<file path="config.mk">
export PLATFORM = ihp-sg13g2
export DESIGN_NAME = muldiv_sequencer_flat
export DESIGN_NICKNAME = d
export VERILOG_FILES = /design/src/rtl/muldiv_sequencer_if.sv /design/src/rtl/muldiv_sequencer.sv /design/src/flat_wrapper.sv
export SDC_FILE = /design/constraint.sdc
export NUM_CORES = 1
export LEC_CHECK = 0
export BUFFER_PORTS_ARGS = -buffer_cell sg13g2_buf_1
export CELL_PAD_IN_SITES_DETAIL_PLACEMENT = 1
export CELL_PAD_IN_SITES_GLOBAL_PLACEMENT = 1
export CORE_MARGIN = 24
export CORE_UTILIZATION = 44
export CTS_BUF_LIST = sg13g2_buf_16
export DETAILED_ROUTE_END_ITERATION = 12
export GPL_TIMING_DRIVEN = 0
export HOLD_SLACK_MARGIN = 0.1
export PLACE_DENSITY = 0.9
export SLEW_MARGIN = 10
export SYNTH_ARGS = -nofsm -noshare
export SYNTH_HDL_FRONTEND = slang
export SYNTH_SLANG_ARGS = --single-unit
</file>
<file path="constraint.sdc">
create_clock -name clk -period 4 [get_ports clk]
set_input_delay 1.2 -clock clk [delete_from_list [all_inputs] [get_ports clk]]
set_output_delay 1.2 -clock clk [all_outputs]
set_load 0.01 [all_outputs]
</file>
<file path="src/rtl/muldiv_sequencer_if.sv">
// Execute-stage <-> multiply/divide unit bundle. Handshake: an op is accepted on a rising edge in
// IDLE with StartE=1 and FlushE=0; execute holds the op while StallMD=1 and takes the result when MDValidE=1.
interface muldiv_sequencer_if #(
  parameter int DATA_WIDTH = 32,
  parameter int ADDR_WIDTH = 5
);
  logic                  StartE;
  logic [2:0]            MulDivOpE;
  logic [DATA_WIDTH-1:0] SrcAE;
  logic [DATA_WIDTH-1:0] SrcBE;
  logic [ADDR_WIDTH-1:0] RdE;
  logic                  FlushE;
  logic                  StallMD;
  logic                  MDValidE;
  logic [DATA_WIDTH-1:0] MDResultE;
  logic [ADDR_WIDTH-1:0] MDRdE;
  logic [1:0]            dbg_state;

  modport master (
    output StartE, MulDivOpE, SrcAE, SrcBE, RdE, FlushE,
    input  StallMD, MDValidE, MDResultE, MDRdE, dbg_state
  );

  modport slave (
    input  StartE, MulDivOpE, SrcAE, SrcBE, RdE, FlushE,
    output StallMD, MDValidE, MDResultE, MDRdE, dbg_state
  );
endinterface

</file>
<file path="src/rtl/muldiv_sequencer.sv">
// Iterative RV32M multiply/divide: one shift-add or restoring-divide step per cycle on a shared
// 2*DATA_WIDTH accumulator, with magnitude pre-conditioning and sign fix-up on completion.
module muldiv_sequencer #(
  parameter int DATA_WIDTH = 32,
  parameter int ADDR_WIDTH = 5
) (
  input  logic              clk,
  input  logic              rst,
  muldiv_sequencer_if.slave md
);
  localparam int W  = DATA_WIDTH;
  localparam int CW = $clog2(DATA_WIDTH);

  typedef enum logic [1:0] {S_IDLE = 2'd0, S_BUSY = 2'd1, S_DONE = 2'd2} state_t;

  state_t                state_q, state_d;
  logic [CW-1:0]         cnt_q, cnt_d;
  logic [2*W-1:0]        acc_q, acc_d;
  logic [W-1:0]          opnd_q, opnd_d;
  logic [2:0]            op_q, op_d;
  logic                  neg_q, neg_d;
  logic [ADDR_WIDTH-1:0] rd_q, rd_d;
  logic [W-1:0]          result_q, result_d;

  logic           a_signed, b_signed, a_neg, b_neg, is_div, div_zero, div_ovf, neg_start;
  logic [W-1:0]   abs_a, abs_b, special_res, q_fix, r_fix, final_res;
  logic [W:0]     mul_sum, trial;
  logic [2*W-1:0] mul_next, div_next, step, prod_fix;

  // Operand conditioning for a new op.
  always_comb begin
    a_signed  = (md.MulDivOpE == 3'b000) || (md.MulDivOpE == 3'b001) || (md.MulDivOpE == 3'b010) ||
                (md.MulDivOpE == 3'b100) || (md.MulDivOpE == 3'b110);
    b_signed  = (md.MulDivOpE == 3'b000) || (md.MulDivOpE == 3'b001) ||
                (md.MulDivOpE == 3'b100) || (md.MulDivOpE == 3'b110);
    a_neg     = a_signed & md.SrcAE[W-1];
    b_neg     = b_signed & md.SrcBE[W-1];
    abs_a     = a_neg ? -md.SrcAE : md.SrcAE;
    abs_b     = b_neg ? -md.SrcBE : md.SrcBE;
    is_div    = md.MulDivOpE[2];
    div_zero  = is_div && (md.SrcBE == '0);
    div_ovf   = is_div && !md.MulDivOpE[0] && (md.SrcAE == {1'b1, {(W-1){1'b0}}}) && (md.SrcBE == '1);
    // Remainder follows the dividend's sign; product and quotient follow the sign product.
    neg_start = (is_div && md.MulDivOpE[1]) ? a_neg : (a_neg ^ b_neg);
    if (div_zero) special_res = md.MulDivOpE[1] ? md.SrcAE : '1;
    else          special_res = md.MulDivOpE[1] ? '0 : md.SrcAE;
  end

  // One iteration of the shared datapath and the completion fix-up.
  always_comb begin
    mul_sum  = {1'b0, acc_q[2*W-1:W]} + (acc_q[0] ? {1'b0, opnd_q} : '0);
    mul_next = {mul_sum, acc_q[W-1:1]};
    trial    = acc_q[2*W-1:W-1] - {1'b0, opnd_q};
    div_next = trial[W] ? {acc_q[2*W-2:0], 1'b0} : {trial[W-1:0], acc_q[W-2:0], 1'b1};
    step     = op_q[2] ? div_next : mul_next;
    prod_fix = neg_q ? -step : step;
    q_fix    = neg_q ? -step[W-1:0] : step[W-1:0];
    r_fix    = neg_q ? -step[2*W-1:W] : step[2*W-1:W];
    if (op_q[2])              final_res = op_q[1] ? r_fix : q_fix;
    else if (op_q[1:0] == 2'b00) final_res = prod_fix[W-1:0];
    else                      final_res = prod_fix[2*W-1:W];
  end

  always_comb begin
    state_d  = state_q;
    cnt_d    = cnt_q;
    acc_d    = acc_q;
    opnd_d   = opnd_q;
    op_d     = op_q;
    neg_d    = neg_q;
    rd_d     = rd_q;
    result_d = result_q;
    if (md.FlushE) begin
      state_d = S_IDLE;
    end else begin
      case (state_q)
        S_IDLE: begin
          if (md.StartE) begin
            op_d  = md.MulDivOpE;
            rd_d  = md.RdE;
            neg_d = neg_start;
            cnt_d = '0;
            if (div_zero || div_ovf) begin
              result_d = special_res;
              state_d  = S_DONE;
            end else begin
              acc_d   = is_div ? {{W{1'b0}}, abs_a} : {{W{1'b0}}, abs_b};
              opnd_d  = is_div ? abs_b : abs_a;
              state_d = S_BUSY;
            end
          end
        end
        S_BUSY: begin
          acc_d = step;
          cnt_d = cnt_q + CW'(1);
          if (cnt_q == CW'(W - 1)) begin
            result_d = final_res;
            state_d  = S_DONE;
          end
        end
        S_DONE:  state_d = S_IDLE;
        default: state_d = S_IDLE;
      endcase
    end
  end

  always_ff @(posedge clk) begin
    if (rst) begin
      state_q  <= S_IDLE;
      cnt_q    <= '0;
      acc_q    <= '0;
      opnd_q   <= '0;
      op_q     <= '0;
      neg_q    <= 1'b0;
      rd_q     <= '0;
      result_q <= '0;
    end else begin
      state_q  <= state_d;
      cnt_q    <= cnt_d;
      acc_q    <= acc_d;
      opnd_q   <= opnd_d;
      op_q     <= op_d;
      neg_q    <= neg_d;
      rd_q     <= rd_d;
      result_q <= result_d;
    end
  end

  assign md.StallMD   = ((state_q == S_IDLE) && md.StartE && !md.FlushE) || (state_q == S_BUSY);
  assign md.MDValidE  = (state_q == S_DONE);
  assign md.MDResultE = (state_q == S_DONE) ? result_q : '0;
  assign md.MDRdE     = (state_q == S_DONE) ? rd_q : '0;
  assign md.dbg_state = state_q;
endmodule
</file>
<file path="src/flat_wrapper.sv">
// flat-port wrapper written by rule: the top's interface ports become plain ports
module muldiv_sequencer_flat 
#(
  parameter int DATA_WIDTH = 32,
  parameter int ADDR_WIDTH = 5
)
  (clk, rst, md_StartE, md_MulDivOpE, md_SrcAE, md_SrcBE, md_RdE, md_FlushE, md_StallMD, md_MDValidE, md_MDResultE, md_MDRdE, md_dbg_state);
  muldiv_sequencer_if #(.DATA_WIDTH(DATA_WIDTH), .ADDR_WIDTH(ADDR_WIDTH)) md_i ();
  input  logic clk;
  input  logic rst;
  input wire logic [$bits(md_i.StartE)-1:0] md_StartE;
  input wire logic [$bits(md_i.MulDivOpE)-1:0] md_MulDivOpE;
  input wire logic [$bits(md_i.SrcAE)-1:0] md_SrcAE;
  input wire logic [$bits(md_i.SrcBE)-1:0] md_SrcBE;
  input wire logic [$bits(md_i.RdE)-1:0] md_RdE;
  input wire logic [$bits(md_i.FlushE)-1:0] md_FlushE;
  output wire logic [$bits(md_i.StallMD)-1:0] md_StallMD;
  output wire logic [$bits(md_i.MDValidE)-1:0] md_MDValidE;
  output wire logic [$bits(md_i.MDResultE)-1:0] md_MDResultE;
  output wire logic [$bits(md_i.MDRdE)-1:0] md_MDRdE;
  output wire logic [$bits(md_i.dbg_state)-1:0] md_dbg_state;
  assign md_i.StartE = md_StartE;
  assign md_i.MulDivOpE = md_MulDivOpE;
  assign md_i.SrcAE = md_SrcAE;
  assign md_i.SrcBE = md_SrcBE;
  assign md_i.RdE = md_RdE;
  assign md_i.FlushE = md_FlushE;
  assign md_StallMD = md_i.StallMD;
  assign md_MDValidE = md_i.MDValidE;
  assign md_MDResultE = md_i.MDResultE;
  assign md_MDRdE = md_i.MDRdE;
  assign md_dbg_state = md_i.dbg_state;
  muldiv_sequencer #(.DATA_WIDTH(DATA_WIDTH), .ADDR_WIDTH(ADDR_WIDTH)) u_core (.clk(clk), .rst(rst), .md(md_i));
endmodule
</file>
# After elaboration in Yosys (flattened, before gate mapping)
# Cells that the tools add are included.
[word_totals]
reg_bits = 144
wordCells = 95
output_inout_bits = 41
input_bits = 76
[op_classes]
reduce_logical = 29
eq_ne = 13
n_addsub = 8
n_mux = 32
bitwise = 5
[op_table]
columns = ["op", "count"]
rows = [
  ["$mux 32", 17],
  ["$mux 64", 5],
  ["$neg 32->32", 4],
  ["$pmux 64 s2", 1],
  ["$eq 32x32->1 const B", 2],
  ["$neg 64->64", 1],
  ["$pmux 32 s2", 1],
  ["$add 32x33->33", 1],
  ["$sub 33x32->33", 1],
  ["$logic_not 32->1", 1],
  ["$mux 5", 2],
  ["$pmux 5 s2", 1],
  ["$logic_or 1x1->1", 8],
  ["$reduce_and 4->1", 2],
  ["$logic_and 1x1->1", 7],
  ["$eq 3x3->1 const B", 2],
  ["$mux 2", 3],
  ["$reduce_and 3->1", 2],
  ["$add 5x1->5 const B", 1],
  ["$eq 5x5->1 const B", 1],
  ["$reduce_and 5->1", 1],
  ["$logic_not 2->1", 2],
  ["$ne 2x1->1 const B", 2],
  ["$ne 2x2->1 const B", 2],
  ["14 further kinds", 17],
]

# Depth between registers and ports, before layout
# Gate-level depths: netlist of run 1.
[depth]
ltp_word = 11
depth_mapped = 25
ltp_nobuf = 16

# Least setup slack after synthesis of run 1
# OpenSTA, ideal clock, no wires.
[synth_path]
path_kind = "input to register"
from = "input md_SrcBE[0]"
to = "register u_core.result_q[28]"
cell_stages = 23
arrival_time_ps = 3715
required_time_ps = 3878
setup_ps = 122
n_path_buf = 9
path_slack_ps = 162
path_cell_list = "buf_4 -> or4_1 -> buf_1 -> nor4_2 -> nand4_1 -> or4_1 -> buf_2 -> or4_1 -> buf_1 -> or4_1 -> buf_2 -> nor3_2 -> nand2_1 -> buf_1 -> o21ai_1 -> buf_2 -> a21oi_1 -> buf_4 -> or2_1 -> buf_2 -> a21oi_1 -> nand4_1 -> nand4_1"
[synth_between]
elab_chain_len = 6
word_cells_on_any_way = 11
classes_between = "2 x eq/ne; 4 x mux; 5 x reduce/logical"
[synth_rtl]
columns = ["element", "line_no", "source"]
rows = [
  ["from (decl)", "flat_wrapper.sv:14", "input wire logic [$bits(md_i.SrcBE)-1:0] md_SrcBE;"],
  ["$logic_not 32->1", "muldiv_sequencer.sv:41", "div_zero = is_div && (md.SrcBE == '0);"],
  ["$logic_and 1x1->1", "muldiv_sequencer.sv:41", ""],
  ["$mux 32", "muldiv_sequencer.sv:45", "if (div_zero) special_res = md.MulDivOpE[1] ? md.SrcAE : '1;"],
  ["$mux 32", "muldiv_sequencer.sv:83", "if (div_zero || div_ovf) begin"],
  ["$mux 32", "muldiv_sequencer.sv:78", "if (md.StartE) begin"],
  ["$pmux 32 s2", "muldiv_sequencer.sv:76", "case (state_q)"],
  ["to (signal assigned)", "muldiv_sequencer.sv:125", "result_q <= result_d;"],
  ["to (decl)", "muldiv_sequencer.sv:23", "logic [W-1:0] result_q, result_d;"],
]
# Several ways; a longest one is shown, not always the timed one. The select of a mux whose other input is x is not followed.
# A chain may end at the register's enable or synchronous reset.

# Worst setup path after layout of run 1
[layout_path]
from = "input md_SrcAE[1]"
to = "register u_core.result_q[31]"
[layout_between]
elab_chain_len = 6
[layout_rtl]
columns = ["element", "line_no", "source"]
rows = [
  ["from (decl)", "flat_wrapper.sv:13", "input wire logic [$bits(md_i.SrcAE)-1:0] md_SrcAE;"],
  ["$eq 32x32->1", "muldiv_sequencer.sv:42", "div_ovf = is_div && !md.MulDivOpE[0] && (md.SrcAE == {1'b1, {(W-1){1'b0}}}) && (md.SrcBE == '1);"],
  ["$logic_and 1x1->1 (2 in series)", "muldiv_sequencer.sv:42", ""],
  ["$logic_or 1x1->1", "muldiv_sequencer.sv:83", ""],
  ["$ne 2x1->1 (no source line)", "--", ""],
  ["$reduce_and 5->1 (no source line)", "--", ""],
]
# No other way between the ends.

==> reports/metrics.csv, run 1 <==
stage,metric,value,unit
timing,hold_violations,0,
synthesis,yosysWarnings,1,
synthesis,yosysTopAreaCell,dfrbpq_1,
place,place_area,0.0392,sq mm
clock_tree,numCtsBuffers,49,
worst_setup_path,required,4150,ps
timing,tightestPinTransition,544,ps
timing,whs,306,ps
routing,dr.pass1.iters,5,
timing,fin_skew,13.1,ps
global_routing,grt_pass1_vias,25500,
place,portBuffers,69,
worst_setup_path,worst_setup_path_end_kind,flop,
worst_setup_path,slowest_stage,a221oi_1,
worst_setup_path,crit_path_max_incr_delay,270,ps
clock_tree,cts-root-buf,buf_16,
clock_tree,clk_latency,320,ps
floorplanning,boundaryPins,117,
clock_tree,cts_tree,done,
global_routing,grt-ovfl-total,0,
finish,layout.cells.non_filler,3718,
power,fin_total_pwr,6.14,mW
floorplanning,die_x,334,um
place,dp_hpwl,116,mm
worst_setup_path,timing.rr.start,u_core.opnd_q[1],
finish,area_growth_syn_to_layout,18.0,%
routing,viasPerCell,7.52,
worst_setup_path,reg2reg_to,u_core.result_q[29],
timing,tns,-1530,ps
finish,nets,3780,
synthesis,synth.yosys.seq_area_share,19.5,%
run_status,violations,"max-fanout violations, negative setup slack",
floorplanning,initial_utilization,44.5,%
global_routing,grt_pass1_wl,209,mm
timing,maxSlewHeadroom,78.3,%
clock_tree,cts.clk_slew.worst_paths,20,ps
place,dpl.cell_count,3604,
power,p_leak,2180,nW
worst_setup_path,ff2ff_path_depth,28,
global_routing,grt_max_degree,17,
worst_setup_path,endpoint,u_core.result_q[31],
worst_setup_path,cpMostUsedCell,buf_2,
global_routing,antenna_found_initial,0,
place,gp_congestion,0.591,
synthesis,ys_ff_latch,144,
floorplanning,nWellTaps,0,
floorplanning,design.core.area,0.0811,sq mm
worst_setup_path,crit_arrival,4270,ps
timing,fin_crit_sh,103,%
clock_tree,clockBufferDepth,3,
global_routing,grt_use_total,16.8,%
power,max-vdd-ir-drop,8.07,mV
floorplanning,die_h,334,um
worst_setup_path,startpoint_type,input port,
routing,wl_per_cell,41.9,um
routing,drc,0,
worst_setup_path,crit_path_start,md_SrcAE[1],
timing,slew_violations,0,
synthesis,syn_inst,3179,
worst_setup_path,r2r_slack,30,ps
routing,ant_nets,0,
place,dp_slack,-1480,ps
timing,period_minus_slack,4120,ps
hold_path,hp-class,reg -> reg,
worst_setup_path,path_class,in -> reg,
timing,fmax,0.243,GHz
routing,routed_wl,156,mm
finish,fin_util,52.5,%
synthesis,synth_area_leaders,"dfrbpq_1 20%, o21ai_1 7.3%, a21oi_1 7.2%",
worst_setup_path,cp_max_fo,6,
synthesis,yosysUniqueCellTypes,38,
floorplanning,rows,75,
timing,drv_fanout,1,
routing,drtIter0Drc,3324,
timing,setup_slack,-122,ps
finish,fin_area,0.0426,sq mm
finish,drive_above_1_share,8.55,%
synthesis,avgSynthCellArea,11.4,sq um
run_status,status,"complete, but fails checks",
job,maxCapViolations,0,
floorplanning,die-area,0.112,sq mm
power,power.density,144,mW/mm^2
synthesis,synthesis.area,0.0361,sq mm
hold_path,min_path_cells,2,
clock_tree,hold_buffers,0,
clock_tree,cts_sinks,144,
worst_setup_path,path_cells,buf_2 -> nor4_2 -> nand4_1 -> nor3_2 -> nand4_1 -> nand3b_1 -> buf_2 -> or4_1 -> or4_1 -> buf_2 -> or4_1 -> o21ai_1 -> buf_2 -> a21oi_1 -> buf_4 -> a21oi_2 -> o21ai_1 -> a221oi_1 -> a21oi_1,
finish,antennaDiodeCount,0,
clock_tree,htreeDepth,5,
timing,setup_viol,26,
synthesis,netlist.area_leader.share,19.5,%
routing,num_vias,28000,
==> metal layers <==
layer	vias up	GRT usage, %	wire, um
Metal5	-	0.470	2700
Metal2	13200	39.0	63400
Metal4	223	4.69	27300
Metal1	11900	-	-
Metal3	2730	24.8	62200
==> sequential cells by signal, indices dropped and copies added, names as in the netlist <==
signal               count
u_core.acc_q            64
u_core.opnd_q           32
u_core.md.dbg_state      2
u_core.rd_q              5
u_core.neg_q             1
u_core.op_q              3
u_core.result_q         32
u_core.cnt_q             5
==> synth_stat cells <==
cell type / number
nor2_1: 347
and2_1: 92
buf_2: 88
nand2b_2: 2
a22oi_1: 68
nand2b_1: 67
nand3_1: 111
or3_1: 24
a21oi_1: 287
inv_2: 1
buf_16: 2
nand2_1: 345
buf_1: 322
mux2_1: 82
a21oi_2: 3
a21o_1: 56
a221oi_1: 86
nand3b_1: 13
a21o_2: 1
nor3_1: 120
inv_1: 112
xnor2_1: 127
xor2_1: 66
nor2b_2: 2
or4_1: 21
and3_1: 43
tiehi: 1
buf_8: 9
nor4_2: 9
nor2b_1: 49
nor4_1: 38
o21ai_1: 290
and4_1: 18
or2_1: 50
buf_4: 20
nor3_2: 3
nand4_1: 60
dfrbpq_1: 144
==> critical path: cells and delay by family <==
kind                   cells  cell delay (ps)
and+or+nand+nor            8             1530
buffers and inverters      5              610
AOI/OAI and AO/OA          6              930
==> where the power goes <==
group | internal (mW) | switching [mW]
sequential | 2.01 | 0.0219
clock | 1.79 | 0.745
combinational | 0.538 | 1.03
==> cell type report <==
type | instances | area [sq um]
multi-input combinational | 2480 | 24900
buffer | 435 | 3780
tie | 144 | 1050
inverter | 113 | 626
clock buffer | 49 | 2220
clock inverter | 16 | 87.1
timing repair buffer | 337 | 2850
sequential | 144 | 7050
fill | 6307 | 38500
==> cells by family (layout without fill, tap and decap cells) <==
family,Yosys count,in the layout,synth area share (%)
flip-flops,144,144,19.5
AO/OA/AOI/OAI,791,791,22.1
other,1,144,0.0201
XOR/XNOR,193,193,7.76
buffers and inverters,554,950,12.0
AND/OR/NAND/NOR,1414,1414,34.4
multiplexers,82,82,4.12
==> worst min path at each step <==
stage,startpoint,end,slack [ps]
5_1_grt,u_core.rd_q[0],u_core.rd_q[0],330
4_1_cts,u_core.result_q[2],u_core.result_q[2],290
3_5_place_dp,u_core.result_q[26],u_core.result_q[26],280
3_3_place_gp,u_core.result_q[26],u_core.result_q[26],270
6_report,u_core.result_q[17],u_core.result_q[17],310
2_1_floorplan,u_core.result_q[18],u_core.result_q[18],260
==> what timing repair did <==
item / CTS / global route
setup buffers: 16 / 39
resized for setup: 84 / 92
pin swaps: 19 / 42
setup endpoints to repair: 117 / 112
==> layout by cell type (no fill, tap or decap), types with 21 or more instances in the layout <==
cell type  Yosys  final
or2_1         50     50
nand2b_1      67     65
nand2_1      345    341
nor4_1        38     33
mux2_1        82     81
xnor2_1      127    127
a21o_1        56     56
tiehi          1    144
buf_1        322    567
o21ai_1      290    290
buf_16         2     51
xor2_1        66     66
nor2b_1       49     47
nor3_1       120    114
buf_8          9     22
nand4_1       60     60
buf_2         88    133
nand3_1      111    111
and3_1        43     42
or4_1         21     21
a221oi_1      86     86
and2_1        92     91
nor2_1       347    343
dfrbpq_1     144    144
buf_4         20     48
inv_1        112    127
a22oi_1       68     68
a21oi_1      287    271
or3_1         24     24
No activity file was read; power rests on OpenSTA's default activity.
==> run 2, diff against run 1 <==
CORE_MARGIN = not set   (was 24)
MAX_ROUTING_LAYER = Metal4   (was not set)
==> reports/metrics.csv, run 2 (synthesis results as in run 1) <==
stage,metric,value,unit,change
run_status,status,"complete, but fails checks",,
run_status,violations,"max-fanout violations, negative setup slack",,
place,dpl.cell_count,3604,,unchanged
clock_tree,cts_sinks,144,,unchanged
finish,antennaDiodeCount,0,,unchanged
routing,drc,0,,unchanged
finish,mostFrequentLayoutCells,"575 x buf_1, 345 x nor2_1, 343 x nand2_1",,
finish,multi_input_area,0.0249,sq mm,about the same
finish,layout.cells.non_filler,3729,,+0.30%
worst_setup_path,crit_arrival,4390,ps,+120 ps
timing,hold_violations,0,,unchanged
timing,setup_viol,8,,-69%
global_routing,grt-ovfl-total,0,,unchanged
floorplanning,die-area,0.103,sq mm,-7.6%
finish,fin_util,52.7,%,+0.19 points
hold_path,hp-class,reg -> reg,,
timing,fin_crit_sh,106,%,+2.8 points
job,maxCapViolations,0,,unchanged
clock_tree,clockBufferDepth,3,,unchanged
global_routing,antenna_found_initial,0,,unchanged
worst_setup_path,startpoint_type,input port,,
timing,fin_skew,38.7,ps,+25.6 ps
place,dp_hpwl,115,mm,-1.4%
timing,tightestPinTransition,668,ps,+125 ps
global_routing,grt_pass1_wl,211,mm,+1.1%
timing,drv_fanout,1,,unchanged
floorplanning,die_h,321,um,-3.9%
finish,reg.largest.list,"u_core.acc_q: 64 flops, u_core.opnd_q: 32 flops, u_core.result_q: 32 flops",,
clock_tree,htreeDepth,5,,unchanged
finish,drive_above_1_share,8.47,%,-0.079 points
finish,nets,3791,,+0.29%
routing,routed_wl,152,mm,-2.1%
routing,ant_nets,0,,unchanged
power,max-vdd-ir-drop,8.04,mV,-0.39%
timing,maxSlewHeadroom,73.3,%,-5.0 points
worst_setup_path,cp_max_fo,6,,unchanged
finish,largest_reg_flops,64,,unchanged
floorplanning,nWellTaps,0,,unchanged
timing,period_minus_slack,4230,ps,+110 ps
floorplanning,boundaryPins,117,,unchanged
global_routing,grt_use_total,25.1,%,+8.3 points
floorplanning,initial_utilization,44.5,%,unchanged
finish,largest_register,u_core.acc_q,,
routing,drtIter0Drc,3809,,+15%
global_routing,grt_pass1_vias,25900,,+1.7%
finish,fill_cells,6296,,-0.17%
timing,tns,-513,ps,+1020 ps
worst_setup_path,path_class,in -> reg,,
power,p_leak,2160,nW,-0.61%
floorplanning,rows,75,,unchanged
timing,setup_slack,-232,ps,-110 ps
timing,rsz0062_at_grt,true,,
finish,area_growth_syn_to_layout,18.4,%,
place,portBuffers,69,,unchanged
worst_setup_path,worst_setup_path_end_kind,flop,,
clock_tree,numCtsBuffers,49,,unchanged
floorplanning,die_x,321,um,-3.9%
finish,register_area,0.00705,sq mm,unchanged
worst_setup_path,required,4160,ps,about the same
worst_setup_path,r2r_slack,-180,ps,-210 ps
power,power.density,144,mW/mm^2,about the same
clock_tree,cts-root-buf,buf_16,,
power,fin_total_pwr,6.16,mW,+0.42%
place,gp_congestion,0.784,,+33%
routing,dr.pass1.iters,6,,+1
floorplanning,design.core.area,0.0811,sq mm,unchanged
timing,slew_violations,0,,unchanged
clock_tree,cts.clk_slew.worst_paths,20,ps,about the same
routing,wl_per_cell,40.9,um,-2.4%
clock_tree,cts_tree,done,,
place,dp_slack,-1510,ps,-27.2 ps
finish,final_common_cell,buf_1,,
global_routing,grt_max_degree,17,,unchanged
routing,viasPerCell,7.53,,about the same
routing,num_vias,28100,,+0.34%
clock_tree,clk_latency,330,ps,about the same
timing,fmax,0.236,GHz,-2.6%
==> run 2: timing repair <==
action	CTS	global route
hold buffers	0	0
endpoints found under the hold margin	0	0
pin swaps	19	44
endpoints found under the setup margin	116	101
resized for setup	75	104
setup buffers	22	43
==> run 2: area by class of cell <==
type / instances / share of cell area, %
Multi-Input combinational cell: 2480 / 58.3
Sequential cell: 144 / 16.5
Buffer: 436 / 8.92
Timing Repair Buffer: 347 / 6.95
Tie cell: 144 / 2.45
Clock inverter: 16 / 0.204
Inverter: 113 / 1.45
Clock buffer: 49 / 5.20
==> run 2: per-layer routing <==
layer	track usage, %	vias to the layer above	wire length, um
Metal4	3.67	0	24300
Metal2	43.2	13400	63300
Metal5	-	-	0
Metal3	27.8	2759	64900
Metal1	-	11900	-
==> run 2: where the power goes <==
part / internal (mW) / switching (mW) / total, mW
Sequential: 2.01 / 0.0220 / 2.03
Combinational: 0.549 / 1.03 / 1.58
Clock: 1.79 / 0.757 / 2.55
Total: 4.35 / 1.81 / 6.16
==> run 2: path summary, 6_finish.rpt <==
kind / start / endpoint / depth (start not counted)
setup / recovery: md_SrcBE[1] / u_core.result_q[31] / 21
hold / removal: u_core.result_q[10] / u_core.result_q[10] / 2
setup reg to reg: u_core.op_q[2] / u_core.result_q[21] / 23
hold reg to reg: u_core.result_q[10] / u_core.result_q[10] / 2
==> run 2: critical path, cell delays in order <==
cell and delay, ps:
buf_1 80, or4_1 210, buf_1 100, nor4_2 160, nand4_1 190, or4_1 200
buf_2 100, or4_1 230, or4_1 180, buf_2 100, nor3_2 130, nand2_1 90
buf_4 100, o21ai_1 50, buf_2 150, a21oi_1 110, buf_4 130, a21oi_2 100
o21ai_1 130, a221oi_1 460, a21oi_1 180
==> run 2: metrics by stage <==
step	instance area, sq um	hold slack [ps]
global placement	37600	279
CTS	41900	299
detailed placement	39200	288
floorplan	37100	261
global route	42700	314
finish	42700	302
==> run 3, diff against run 2 <==
SETUP_SLACK_MARGIN = 0.02   (was not set)
==> reports/metrics.csv, run 3 (synthesis results as in run 1) <==
stage,metric,value,unit,change
run_status,status,"complete, but fails checks",,
run_status,violations,"max-fanout violations, negative setup slack",,
place,dp_hpwl,115,mm,unchanged
timing,rsz0062_at_grt,true,,
power,fin_total_pwr,6.15,mW,-0.19%
global_routing,grt_use_total,25.1,%,about the same
global_routing,grt_pass1_wl,211,mm,about the same
timing,slew_violations,0,,unchanged
worst_setup_path,cp_max_fo,8,,+2
clock_tree,clockBufferDepth,3,,unchanged
finish,largest_register,u_core.acc_q,,
worst_setup_path,crit_arrival,4180,ps,-210 ps
clock_tree,cts_tree,done,,
global_routing,grt_pass1_vias,25900,,+0.035%
floorplanning,boundaryPins,117,,unchanged
timing,hold_violations,0,,unchanged
routing,dr.pass1.iters,7,,+1
floorplanning,die_h,321,um,unchanged
floorplanning,die-area,0.103,sq mm,unchanged
routing,drc,0,,unchanged
timing,setup_slack,-8.29,ps,+224 ps
routing,drtIter0Drc,3573,,-6.2%
finish,mostFrequentLayoutCells,"578 x buf_1, 345 x nor2_1, 343 x nand2_1",,
routing,wl_per_cell,40.0,um,-2.2%
clock_tree,clk_latency,330,ps,about the same
clock_tree,numCtsBuffers,49,,unchanged
floorplanning,nWellTaps,0,,unchanged
worst_setup_path,slowest_stage,a221oi_1,,
timing,tightestPinTransition,477,ps,-191 ps
power,max-vdd-ir-drop,5.99,mV,-25%
hold_path,hp-class,reg -> reg,,
clock_tree,cts-root-buf,buf_16,,
floorplanning,rows,75,,unchanged
finish,nets,3795,,+0.11%
timing,fin_skew,34.6,ps,-4.12 ps
worst_setup_path,path_cells,buf_1 -> buf_1 -> buf_4 -> buf_1 -> buf_4 -> buf_2 -> buf_8 -> buf_2 -> buf_4 -> buf_2 -> buf_2 -> buf_1 -> buf_2 -> buf_2 -> buf_4 -> buf_2 -> buf_8 -> buf_2 -> buf_4 -> mux2_1 -> xor2_1 -> o21ai_1 -> a221oi_1 -> a21oi_1,,
place,portBuffers,69,,unchanged
timing,period_minus_slack,4010,ps,-224 ps
finish,drive_above_1_share,8.41,%,-0.063 points
place,place_area,0.0392,sq mm,unchanged
clock_tree,hold_buffers,0,,unchanged
place,gp_congestion,0.784,,unchanged
floorplanning,initial_utilization,44.5,%,unchanged
floorplanning,design.core.area,0.0811,sq mm,unchanged
routing,ant_nets,0,,unchanged
worst_setup_path,cpMostUsedCell,buf_2,,
finish,final_common_cell,buf_1,,
worst_setup_path,required,4170,ps,about the same
routing,num_vias,27800,,-0.81%
clock_tree,cts_sinks,144,,unchanged
worst_setup_path,crit_path_max_incr_delay,270,ps,-190 ps
worst_setup_path,critPathBufInv,19,,+12
routing,viasPerCell,7.46,,-0.91%
timing,setup_viol,3,,-5
floorplanning,die_x,321,um,unchanged
finish,largest_reg_flops,64,,unchanged
global_routing,grt-ovfl-total,0,,unchanged
finish,reg.largest.list,"u_core.acc_q: 64 flops, u_core.opnd_q: 32 flops, u_core.result_q: 32 flops",,
timing,drv_fanout,1,,unchanged
timing,fmax,0.249,GHz,+5.6%
timing,fin_crit_sh,100,%,-5.6 points
global_routing,grt_max_degree,17,,unchanged
worst_setup_path,critPathTopFamily,buffers and inverters,,
global_routing,antenna_found_initial,0,,unchanged
finish,area_growth_syn_to_layout,18.4,%,about the same
clock_tree,htreeDepth,5,,unchanged
finish,antennaDiodeCount,0,,unchanged
job,maxCapViolations,0,,unchanged
worst_setup_path,path_class,reg -> reg,,
worst_setup_path,startpoint_type,flop,,
routing,routed_wl,149,mm,-2.1%
power,power.density,144,mW/mm^2,-0.18%
power,p_leak,2170,nW,about the same
timing,maxSlewHeadroom,81.0,%,+7.6 points
worst_setup_path,worst_setup_path_end_kind,flop,,
clock_tree,cts.clk_slew.worst_paths,20,ps,about the same
finish,fin_area,0.0427,sq mm,about the same
run 3: stage by stage:
stage / setup TNS, ps / utilization (%) / cells / hold WS, ps / setup slack [ps]
floorplan: 0 / - / 3322 / 261 / 162
global placement: -28900 / 46.4 / 3391 / 279 / -416
detailed placement: -79070 / 48.3 / 3604 / 288 / -1510
CTS: 0 / 51.7 / 3690 / 299 / 14.3
global route: -299 / 52.7 / 3733 / 314 / -110
finish: -12.6 / 52.7 / 3733 / 300 / -8.29
run 3: area by class of cell:
type	count	area, sq um
Fill cell	6293	38400
Multi-Input combinational cell	2480	24900
Clock inverter	16	87.1
Tie cell	144	1050
Clock buffer	49	2220
Buffer	435	3800
Inverter	113	621
Sequential cell	144	7050
Timing Repair Buffer	352	3000
run 3: worst min-delay path: cells and delay by family, from the launching register on:
kind             cells  cell delay [ps]
AO/OA/AOI/OAI        1               40
flip-flops           1              180
AND/OR/NAND/NOR      1               40
run 3: routing by layer:
| layer | vias up | wire length (um) | global-route usage, % |
|---|---|---|---|
| Metal2 | 13400 | 62800 | 43.2 |
| Metal5 | - | 0 | - |
| Metal1 | 11900 | - | - |
| Metal4 | 0 | 22900 | 3.75 |
| Metal3 | 2575 | 63500 | 27.7 |
run 3: final timing paths:
| kind | slack [ps] | startpoint | to | cells after the start |
|---|---|---|---|---|
| hold / removal | 300 | u_core.result_q[8] | u_core.result_q[8] | 2 |
| setup reg to reg | -8 | u_core.op_q[2] | u_core.result_q[25] | 24 |
| hold reg to reg | 300 | u_core.result_q[8] | u_core.result_q[8] | 2 |
| setup / recovery | -8 | u_core.op_q[2] | u_core.result_q[25] | 24 |
run 3: report_power, final:
part / internal [mW] / switching [mW] / total [mW]
logic: 0.552 / 1.02 / 1.57
clock network: 1.79 / 0.754 / 2.54
registers: 2.01 / 0.0215 / 2.03
total: 4.35 / 1.80 / 6.15
run 3: timing repair:
action | CTS | global route
pin swaps | 22 | 52
endpoints found under the setup margin | 117 | 101
setup buffers | 22 | 48
gates resized for setup | 82 | 96
